<file path="config.mk">
export PLATFORM = ihp-sg13g2
export DESIGN_NAME = instruction_fetch
export DESIGN_NICKNAME = d
export VERILOG_FILES = /design/src/rtl/instruction_fetch.sv
export SDC_FILE = /design/constraint.sdc
export NUM_CORES = 1
export LEC_CHECK = 0
export BUFFER_PORTS_ARGS = -buffer_cell sg13g2_buf_2
export CORE_ASPECT_RATIO = 1.2
export CORE_MARGIN = 20
export CORE_UTILIZATION = 59
export CTS_CLUSTER_DIAMETER = 80
export DETAILED_ROUTE_END_ITERATION = 8
export GPL_ROUTABILITY_DRIVEN = 1
export PLACE_DENSITY_LB_ADDON = 0.2
export SYNTH_ARGS = -nofsm -noshare
export SYNTH_HDL_FRONTEND = slang
export SYNTH_SLANG_ARGS = --single-unit
</file>
<file path="constraint.sdc">
create_clock -name clk -period 2.5 [get_ports clk]
set_input_delay 0.125 -clock clk [delete_from_list [all_inputs] [get_ports clk]]
set_output_delay 0.125 -clock clk [all_outputs]
set_load 0.02 [all_outputs]
</file>
<file path="src/rtl/instruction_fetch.sv">
// instruction_fetch: PC, single-outstanding memory fetch, DEPTH-entry instruction FIFO, jump redirect/flush.
// Optional FETCH_JMP_CNT_EN adds a saturating 16-bit redirect counter output jmp_count.
module instruction_fetch #(
    parameter int ADDR_W  = 12,
    parameter int INSTR_W = 16,
    parameter int DEPTH   = 2
) (
    input  logic               clk,
    input  logic               rst_n,
    output logic               mem_req,
    output logic [ADDR_W-1:0]  mem_addr,
    input  logic               mem_valid,
    input  logic [INSTR_W-1:0] mem_rdata,
    output logic               instr_valid,
    output logic [INSTR_W-1:0] instruction,
    input  logic               instr_ready,
    input  logic               load_pc,
    input  logic [ADDR_W-1:0]  load_pc_val
`ifdef FETCH_JMP_CNT_EN
    ,
    output logic [15:0]        jmp_count
`endif
);
    localparam int PW = $clog2(DEPTH);
    localparam int CW = PW + 1;
    typedef enum logic [1:0] {IDLE, REQ, WAIT, DRAIN} state_t;
    state_t state, state_n;
    logic [ADDR_W-1:0] pc, pc_n;
    logic [INSTR_W-1:0] fifo [DEPTH];
    logic [INSTR_W-1:0] head_n;
    logic [PW-1:0] rd_ptr, wr_ptr;
    logic [CW-1:0] count, count_n;
    logic pop, push, redirect;
    always_comb begin
        pop      = instr_valid & instr_ready;
        redirect = pop & load_pc;
        push     = (state == WAIT) & mem_valid & ~redirect;
        count_n  = redirect ? '0 : count + CW'(push) - CW'(pop);
        pc_n     = redirect ? load_pc_val : push ? pc + 1'b1 : pc;
        // a word landing in an empty (after pop) FIFO becomes the head directly
        head_n   = (push && count == CW'(pop)) ? mem_rdata : fifo[rd_ptr + PW'(pop)];
        state_n  = state == IDLE ? (count_n < CW'(DEPTH) ? REQ : IDLE)
                 : state == REQ  ? (redirect ? DRAIN : WAIT)
                 : mem_valid     ? ((state == DRAIN || count_n < CW'(DEPTH)) ? REQ : IDLE)
                 : redirect      ? DRAIN : state;
    end
    always_ff @(posedge clk or negedge rst_n) begin
        if (!rst_n) begin
            state       <= IDLE;
            pc          <= '0;
            count       <= '0;
            rd_ptr      <= '0;
            wr_ptr      <= '0;
            mem_req     <= 1'b0;
            mem_addr    <= '0;
            instr_valid <= 1'b0;
            instruction <= '0;
        end else begin
            state       <= state_n;
            pc          <= pc_n;
            count       <= count_n;
            rd_ptr      <= redirect ? '0 : pop ? rd_ptr + 1'b1 : rd_ptr;
            wr_ptr      <= redirect ? '0 : push ? wr_ptr + 1'b1 : wr_ptr;
            mem_req     <= state_n == REQ;
            mem_addr    <= pc_n;
            instr_valid <= count_n != '0;
            instruction <= head_n;
        end
    end
    always_ff @(posedge clk) begin
        if (push) fifo[wr_ptr] <= mem_rdata;
    end
`ifdef FETCH_JMP_CNT_EN
    always_ff @(posedge clk or negedge rst_n) begin
        if (!rst_n) jmp_count <= '0;
        else if (redirect && jmp_count != 16'hFFFF) jmp_count <= jmp_count + 1'b1;
    end
`endif
endmodule

</file>
==> results.sh, run 1 <==
export IMPL_via_per_inst=5.43
export IMPL_drive_gt1_share_pct=20.0
export IMPL_p_per_area_mw_per_mm2=609
export IMPL_ios=63
export IMPL_ant_nets=0
export IMPL_root_buffer="buf_4"
export IMPL_p_total_w=0.00454
export IMPL_start_util_pct=62.5
export IMPL_switching_share_pct=23.8
export IMPL_comb_power_share_pct=28.6
export IMPL_wl_per_cell_um=23.3
export IMPL_yosysTopAreaCell="dfrbpq_1"
export IMPL_layout_common_cells="dfrbpq_1, mux2_1, buf_2"
export IMPL_clk_path_buf_depth=2
export IMPL_gr_total_overflow=0
export IMPL_cpMostUsedCell="buf_1"
export IMPL_die_area_mm2=0.0191
export IMPL_whs_path_depth=3
export IMPL_synth_area_leaders="dfrbpq_1, mux2_1, xnor2_1"
export IMPL_synth_cell_type_count=27
export IMPL_crit_chain="nand3b_1 -> buf_1 -> buf_1 -> nor3_1 -> a21o_1 -> nand3_1"
export IMPL_relSlewSlack_pct=85.2
export IMPL_p_clk_share_pct=17.6
export IMPL_rsz0062_at_grt="no"
export IMPL_critPathTopFamily="simple AND/OR/NAND/NOR gates"
export IMPL_hold_ws_ns=0.0958
export IMPL_fin_setup_tns_ns=0
export IMPL_crit_slowest_cell="nand3b_1"
export IMPL_hp_start="instr_ready"
export IMPL_ys_warn_count=1
export IMPL_num_rows=27
export IMPL_power_switching_w=0.00108
export IMPL_netlist_area_mm2=0.00570
export IMPL_ir_drop_mv=9.35
export IMPL_fin_skew_ns=0.00562
export IMPL_placed_area_mm2=0.00651
export IMPL_p_int_w=0.00345
export IMPL_fin_area_mm2=0.00745
export IMPL_violations="fanout limit"
export IMPL_grt_pass1_wl_mm=15.5
export IMPL_cts_sinks=68
export IMPL_rr_startpoint="state[1]"
export IMPL_syn_inst=255
export IMPL_drc=0
export IMPL_clkLatencyLatePin_ns=0.33
export IMPL_core_mm2=0.00911
export IMPL_maxSlewViolCount=0
export IMPL_r2r_slack_ns=0.99
export IMPL_numCtsBuffers=17
export IMPL_setup_slack_ns=0.995
export IMPL_busiest_layer="Metal2"
export IMPL_grt_pass1_vias=2377
export IMPL_min_to="pc[0]"
export IMPL_reg2reg_depth=6
export IMPL_htreeDepth=4
export IMPL_max_cap_violations=0
export IMPL_crit_buf_inv=2
export IMPL_crit_cells=6
export IMPL_antenna_found_initial=0
export IMPL_wirelength_mm=9.68
export IMPL_timing_final_crit_period_ns=1.51
export IMPL_die_h_um=148
export IMPL_use_metal2_pct=20.5
export IMPL_fanout_violations=1
export IMPL_required_ns=2.71
export IMPL_cp_end_kind="flip-flop"
export IMPL_gr_usage_metal3_pct=10.5
export IMPL_io_buffers=62
export IMPL_ys_seq_elements=68
export IMPL_cts_tree="built"
export IMPL_max_stage_delay_ns=0.32
export IMPL_critPathKind="flip-flop to flip-flop"
export IMPL_mostFrequentLayoutCell="dfrbpq_1"
export IMPL_drt_iter0_drc=145
export IMPL_ys_seq_area_share_pct=58.5
export IMPL_postSynthAreaPerCell_um2=22.3
export IMPL_pwr_share_seq_pct=53.8
export IMPL_dr_pass1_iters=4
export IMPL_cts_resized=0
export IMPL_via_count=2252
export IMPL_max_freq_ghz=0.664
export IMPL_hold_path_class="primary input to flip-flop"
export IMPL_hold_viol=0
export IMPL_leakage_nw=167
export IMPL_place_ws_ns=1.02
export IMPL_area_growth_syn_to_layout_pct=30.9
export IMPL_die_w_um=130
export IMPL_synth_top_area_share_pct=58.5
export IMPL_clkTransAtPathRegs_ns=0.03
export IMPL_r2r_end="pc[11]"
export IMPL_tapCellCount=0
export IMPL_track_usage_pct=7.40
export IMPL_hpwl_mm=7.06
export IMPL_grt_max_degree=17
export IMPL_diodes=0
export IMPL_tightest_slew_ns=0.372
export IMPL_finalNetCount=438
export IMPL_arrival_ns=1.71
export IMPL_cp_max_fo=8
export IMPL_min_period_over_period_pct=60.2
export IMPL_use_metal4_pct=0.201
export IMPL_cp_start_kind="flip-flop"
export IMPL_status="finished with violations"
export IMPL_globalplace_congestion=0.524
export IMPL_setup_viol=0
-- flip-flops by register name, indices dropped and copies added (netlist names) --
signal / count
count: 2
fifo: 32
instr_valid: 1
instruction: 16
mem_req: 1
pc: 12
rd_ptr: 1
state: 2
wr_ptr: 1
-- metal layers --
layer	vias to the layer above	wire length [um]
Metal1	1231	-
Metal2	983	5530
Metal3	38	3880
Metal4	0	265
Metal5	-	0
-- synthesized netlist by cell type, drive strengths merged --
master / number
mux2: 66
and2: 3
nand3: 9
nand2b: 1
or2: 2
nand4: 6
nand3b: 2
nor3: 6
a221oi: 1
inv: 12
nor2: 10
buf: 10
a21oi: 6
nand2: 18
nor4: 5
dfrbpq: 68
xnor2: 13
o21ai: 11
a21o: 3
or3: 1
or4: 1
tiehi: 1
-- per-stage QoR --
stage | cells | util (%)
after floorplan | 286 | -
after global placement | 356 | 71.4
after detailed placement | 356 | 71.4
after CTS | 411 | 81.1
after global routing | 415 | 81.8
final | 415 | 81.8
-- tightest hold or removal path: stages --
cell     delay, ns
buf_2         0.07
nand3_1       0.12
a21oi_1       0.08
-- logic make-up (layout without fill, tap and decap cells) --
family          after synthesis  in the layout  share of synthesized area, %
mux                          66             66                          21.0
xor+xnor                     13             13                          3.31
flops                        68             68                          58.5
buf+inv                      22            151                          3.03
other cells                   1             32                         0.127
simple gates                 64             64                          10.4
compound gates               21             21                          3.63
-- power groups by stage --
stage               registers (W)  clock network [W]  logic [W]
floorplan                 0.00253                  0   0.000811
global placement          0.00244                  0    0.00125
detailed placement        0.00245                  0    0.00127
CTS                       0.00244           0.000807    0.00131
global route              0.00249           0.000861    0.00141
finish                    0.00244           0.000798    0.00130
-- worst max-delay path by stage --
stage	startpoint	slack, ns	to
2_1_floorplan	instr_valid	1.27	instruction[10]
3_3_place_gp	instr_valid	1.06	instruction[6]
3_5_place_dp	state[1]	1.02	pc[11]
4_1_cts	state[1]	1.01	pc[11]
5_1_grt	state[1]	0.89	pc[7]
6_report	state[1]	0.99	pc[11]
-- final cells by class --
cell class / count / area (um^2)
multi-input combinational: 164 / 2180
timing repair buffer: 110 / 1180
clock inverter: 12 / 65.3
fill: 324 / 1660
clock buffer: 17 / 392
inverter: 12 / 65.3
sequential: 68 / 3330
tie: 32 / 232
-- timing repair --
item / CTS / global route
hold endpoints to repair: 33 / 11
setup buffers: 0 / 0
hold buffers: 26 / 4
setup endpoints to repair: 0 / 0
No activity file was read; power rests on OpenSTA's default activity.
==> run 2, diff against run 1 <==
- CORE_UTILIZATION: 59 -> 50
- clock period: 2.5 -> 1.3 ns (I/O delays scaled with it)
==> run 2 against run 1 <==
The flow still finishes with violations (fanout limit). Clock-buffer cell count unchanged. Sequential power up 91%. Fmax up 26%. Die area up 13%. Sequential cell count unchanged. Non-clock buffer count up 15. Utilization down 13 points. Worst setup slack worse by 0.89 ns. Register-to-register slack worse by 0.89 ns. Clock power up 90%. Critical path depth unchanged. Critical endpoint is now fifo[1][12]. Largest power group unchanged.
==> results.sh, run 2 (synthesis results as in run 1) <==
export IMPL_grt_pass1_vias=2390
export IMPL_ir_drop_mv=10.6
export IMPL_hold_viol=0
export IMPL_setup_viol=0
export IMPL_fin_area_mm2=0.00760
export IMPL_cp_max_fo=8
export IMPL_dr_pass1_iters=4
export IMPL_io_buffers=62
export IMPL_hpwl_mm=7.38
export IMPL_critPathKind="flip-flop to flip-flop"
export IMPL_finalNetCount=453
export IMPL_track_usage_pct=6.70
export IMPL_num_rows=30
export IMPL_placed_area_mm2=0.00665
export IMPL_top_regs="fifo: 32 flops, instruction: 16 flops, pc: 12 flops"
export IMPL_max_flop_register="fifo"
export IMPL_die_h_um=157
export IMPL_core_mm2=0.0110
export IMPL_max_stage_delay_ns=0.20
export IMPL_tightest_slew_ns=0.290
export IMPL_largest_reg_flops=32
export IMPL_drive_gt1_share_pct=22.8
export IMPL_status="finished with violations"
export IMPL_wl_per_cell_um=23.1
export IMPL_hold_ws_ns=0.0458
export IMPL_dp_cells=370
export IMPL_gr_total_overflow=0
export IMPL_wirelength_mm=9.95
export IMPL_fin_setup_tns_ns=0
export IMPL_via_per_inst=5.34
export IMPL_fanout_violations=1
export IMPL_diodes=0
export IMPL_clk_path_buf_depth=2
export IMPL_arrival_ns=1.40
export IMPL_p_int_w=0.00672
export IMPL_relSlewSlack_pct=88.5
export IMPL_via_count=2298
export IMPL_layout_common_cells="buf_2, dfrbpq_1, mux2_1"
export IMPL_clkLatencyLatePin_ns=0.33
export IMPL_critPathTopFamily="buffers and inverters"
export IMPL_leakage_nw=270
export IMPL_tapCellCount=0
export IMPL_ant_nets=0
export IMPL_grt_max_degree=17
export IMPL_globalplace_congestion=0.518
export IMPL_cpMostUsedCell="buf_2"
export IMPL_root_buffer="buf_4"
export IMPL_htreeDepth=4
export IMPL_grt_pass1_wl_mm=15.8
export IMPL_cp_start_kind="flip-flop"
export IMPL_crit_buf_inv=3
export IMPL_ios=63
export IMPL_max_freq_ghz=0.840
export IMPL_mostFrequentLayoutCell="buf_2"
export IMPL_drc=0
export IMPL_clkTransAtPathRegs_ns=0.03
export IMPL_cp_end_kind="flip-flop"
export IMPL_final_cells=430
export IMPL_p_clk_share_pct=17.3
export IMPL_cts_tree="built"
export IMPL_comb_power_share_pct=29.8
export IMPL_violations="fanout limit"
export IMPL_crit_chain="nand3b_1 -> buf_1 -> buf_2 -> nor3_2 -> buf_2 -> mux2_1"
export IMPL_drt_iter0_drc=116
export IMPL_area_growth_syn_to_layout_pct=33.5
export IMPL_required_ns=1.50
export IMPL_cts_sinks=68
export IMPL_p_per_area_mw_per_mm2=1160
export IMPL_rsz0062_at_grt="no"
export IMPL_numCtsBuffers=17
export IMPL_die_w_um=137
export IMPL_switching_share_pct=23.8
export IMPL_antenna_found_initial=0
export IMPL_fin_skew_ns=0.00558
export IMPL_die_area_mm2=0.0216
export IMPL_power_switching_w=0.00210
export IMPL_start_util_pct=51.8
export IMPL_fill_cells=501
export IMPL_pwr_share_seq_pct=53.0
export IMPL_crit_slowest_cell="mux2_1"
export IMPL_max_cap_violations=0
export IMPL_min_period_over_period_pct=91.6
export IMPL_fin_util_pct=69.2
export IMPL_hold_path_class="primary input to flip-flop"
export IMPL_maxSlewViolCount=0
export IMPL_cts_resized=0
export IMPL_timing_final_crit_period_ns=1.19
run 2: changes by cell type in the layout (fill, tap and decap cells not counted):
cell	change
buf_2	+14
buf_8	+1
run 2: through the flow:
| step | setup slack (ns) | total power, W |
|---|---|---|
| after global routing | 0.0133 | 0.00925 |
| after CTS | 0.0819 | 0.00889 |
| after detailed placement | 0.103 | 0.00727 |
| final | 0.109 | 0.00882 |
| after floorplan | 0.0715 | 0.00643 |
| after global placement | 0.0957 | 0.00720 |
run 2: cell type report:
class	instances	area [um^2]	share of cell area [%]
clock buffer	17	392	5.15
clock inverter	12	65.3	0.859
multi-input combinational	164	2180	28.7
inverter	12	65.3	0.859
timing repair buffer	125	1330	17.5
sequential	68	3330	43.8
tie	32	232	3.05
run 2: worst paths after layout:
check	startpoint	end	slack, ns	depth (start not counted)
max	state[0]	fifo[1][12]	0.11	6
min	instr_ready	pc[0]	0.05	3
max reg2reg	state[0]	fifo[1][12]	0.11	6
min reg2reg	fifo[0][1]	fifo[0][1]	0.32	1
max in group asynchronous	rst_n	instruction[12]	0.49	4
min in group asynchronous	rst_n	pc[0]	0.34	2
run 2: power groups by stage:
| stage | Clock, W | Combinational, W | Sequential, W |
|---|---|---|---|
| floorplan | 0 | 0.00156 | 0.00487 |
| global placement | 0 | 0.00253 | 0.00467 |
| detailed placement | 0 | 0.00257 | 0.00470 |
| CTS | 0.00157 | 0.00265 | 0.00468 |
| global route | 0.00164 | 0.00286 | 0.00475 |
| finish | 0.00152 | 0.00262 | 0.00467 |
run 2: what timing repair did:
item                                   in CTS  in global routing
setup endpoints to repair                   0                  1
hold buffers                               30                  0
endpoints found under the hold margin      65                  0
setup buffers                               0                  1
run 2: per-layer routing:
layer	vias to the layer above	routed length, um	global-route usage (%)
Metal5	-	12	0
Metal4	2	126	0
Metal3	25	3900	9.31
Metal2	1012	5910	18.9
Metal1	1259	-	-
run 2: worst register-to-register path: stages, from the launching register on:
cell      delay (ns)
dfrbpq_1        0.18
nand3b_1        0.19
buf_1           0.13
buf_2           0.10
nor3_2          0.10
buf_2           0.18
mux2_1          0.20
==> run 3, diff against run 2 <==
--- a/config.mk
+++ b/config.mk
@@ -8,3 +8,2 @@
 export BUFFER_PORTS_ARGS = -buffer_cell sg13g2_buf_2
-export CORE_ASPECT_RATIO = 1.2
 export CORE_MARGIN = 20
==> constraint.sdc (replaced) <==
create_clock -name clk -period 1.3 [get_ports clk]
set_input_delay 0.26 -clock clk [delete_from_list [all_inputs] [get_ports clk]]
set_output_delay 0.26 -clock clk [all_outputs]
set_load 0.02 [all_outputs]
==> run 3 against run 2 <==
The flow still finishes with violations (fanout limit). Sequential power about the same. Cell count decreased by 7.0%. Clock-buffer cell count unchanged. Worst setup slack got worse by 0.026 ns. Critical path depth up 1. Combinational power is essentially flat. Sequential cell count unchanged. Clock skew shrank 0.0012 ns. Die area down 0.17%. Global-route usage shrank 0.26 points. Power up 0.84%. Largest cell class unchanged. Highest routed layer is now Metal4.
==> results.sh, run 3 (synthesis results as in run 1) <==
export IMPL_wl_per_cell_um=24.5
export IMPL_fin_util_pct=66.1
export IMPL_via_count=2167
export IMPL_htreeDepth=4
export IMPL_critPathKind="flip-flop to flip-flop"
export IMPL_power_switching_w=0.00213
export IMPL_track_usage_pct=6.44
export IMPL_status="finished with violations"
export IMPL_p_per_area_mw_per_mm2=1240
export IMPL_clkTransAtPathRegs_ns=0.03
export IMPL_crit_buf_inv=3
export IMPL_grt_pass1_vias=2316
export IMPL_root_buffer="buf_4"
export IMPL_timing_final_crit_period_ns=1.22
export IMPL_io_buffers=62
export IMPL_ios=63
export IMPL_via_per_inst=5.42
export IMPL_clk_path_buf_depth=2
export IMPL_drc=0
export IMPL_largest_reg_flops=32
export IMPL_layout_common_cells="buf_2, dfrbpq_1, mux2_1"
export IMPL_final_cells=400
export IMPL_switching_share_pct=23.9
export IMPL_hold_path_class="primary input to flip-flop"
export IMPL_core_mm2=0.0109
export IMPL_violations="fanout limit"
export IMPL_setup_viol=0
export IMPL_ir_drop_mv=10.5
export IMPL_clkLatencyLatePin_ns=0.33
export IMPL_comb_power_share_pct=29.8
export IMPL_p_int_w=0.00677
export IMPL_critPathTopFamily="buffers and inverters"
export IMPL_min_period_over_period_pct=93.7
export IMPL_num_rows=27
export IMPL_fill_cells=526
export IMPL_p_clk_share_pct=17.5
export IMPL_drt_iter0_drc=123
export IMPL_maxSlewViolCount=0
export IMPL_fin_setup_tns_ns=0
export IMPL_cp_end_kind="flip-flop"
export IMPL_max_freq_ghz=0.821
export IMPL_max_cap_violations=0
export IMPL_antenna_found_initial=0
export IMPL_start_util_pct=52.4
export IMPL_relSlewSlack_pct=88.8
export IMPL_grt_pass1_wl_mm=15.2
export IMPL_globalplace_congestion=0.491
export IMPL_max_stage_delay_ns=0.22
export IMPL_cp_max_fo=8
export IMPL_arrival_ns=1.41
export IMPL_dp_cells=371
export IMPL_fin_skew_ns=0.00439
export IMPL_tightest_slew_ns=0.281
export IMPL_crit_slowest_cell="dfrbpq_1"
export IMPL_numCtsBuffers=17
export IMPL_wirelength_mm=9.82
export IMPL_area_growth_syn_to_layout_pct=26.3
export IMPL_crit_chain="nand3b_1 -> buf_8 -> buf_1 -> nor4_1 -> buf_1 -> xnor2_1 -> o21ai_1"
export IMPL_mostFrequentLayoutCell="buf_2"
export IMPL_required_ns=1.49
export IMPL_ant_nets=0
export IMPL_leakage_nw=278
export IMPL_rsz0062_at_grt="no"
export IMPL_dr_pass1_iters=4
export IMPL_diodes=0
export IMPL_hpwl_mm=7.44
export IMPL_top_regs="fifo: 32 flops, instruction: 16 flops, pc: 12 flops"
export IMPL_die_w_um=147
export IMPL_finalNetCount=423
export IMPL_tapCellCount=0
export IMPL_die_h_um=147
export IMPL_die_area_mm2=0.0215
export IMPL_fanout_violations=1
export IMPL_hold_viol=0
export IMPL_cts_tree="built"
export IMPL_cp_start_kind="flip-flop"
export IMPL_grt_max_degree=17
export IMPL_max_flop_register="fifo"
export IMPL_pwr_share_seq_pct=52.7
export IMPL_cpMostUsedCell="buf_1"
export IMPL_cts_sinks=68
export IMPL_drive_gt1_share_pct=24.3
export IMPL_gr_total_overflow=0
==> run 3: metal layers <==
metal	vias up	GRT usage, %	routed length (um)
Metal5	-	0	0
Metal4	0	0	160
Metal3	32	9.47	3960
Metal2	938	17.3	5700
Metal1	1197	-	-
==> run 3: worst min-delay path: stages <==
cell	delay, ns
buf_2	0.06
nand2_1	0.03
o21ai_1	0.04
==> run 3: timing repair <==
item | in CTS | in global routing
resized for setup | 0 | 1
setup buffers | 0 | 0
endpoints found under the setup margin | 0 | 1
hold buffers | 0 | 0
==> run 3: path summary, 6_finish.rpt <==
path,from,endpoint,slack (ns),cells after the start
max in group asynchronous,rst_n,state[1],0.82,3
worst max register to register,state[0],pc[9],0.08,7
worst max-delay path,state[0],pc[9],0.08,7
worst min-delay path,load_pc_val[5],pc[5],0.09,3
min in group asynchronous,rst_n,instruction[0],0.11,1
worst min register to register,fifo[0][14],fifo[0][14],0.32,1
==> run 3: final cells by class <==
type	instances	area, um^2	area share (%)
inverter	12	65.3	0.908
multi-input combinational	164	2190	30.5
clock inverter	12	65.3	0.908
timing repair buffer	95	913	12.7
tie	32	232	3.23
clock buffer	17	392	5.45
sequential	68	3330	46.3
==> run 3: stage by stage <==
| stage | power, W | setup slack (ns) | hold slack [ns] | area, um^2 |
|---|---|---|---|---|
| final | 0.00889 | 0.0824 | 0.0870 | 7190 |
| after floorplan | 0.00643 | 0.0715 | 0.299 | 5920 |
| after global routing | 0.00932 | 0.00398 | 0.0605 | 7190 |
| after detailed placement | 0.00738 | -0.00172 | 0.311 | 6730 |
| after global placement | 0.00730 | 0.0244 | 0.308 | 6730 |
| after CTS | 0.00896 | 0.0804 | 0.0740 | 7180 |
==> run 3: power groups by stage <==
stage          Sequential (W)  Combinational (W)  Clock, W
2_1_floorplan         0.00487            0.00156         0
3_3_place_gp          0.00468            0.00262         0
3_5_place_dp          0.00471            0.00267         0
4_1_cts               0.00469            0.00269   0.00158
5_1_grt               0.00477            0.00287   0.00167
6_report              0.00469            0.00265   0.00155
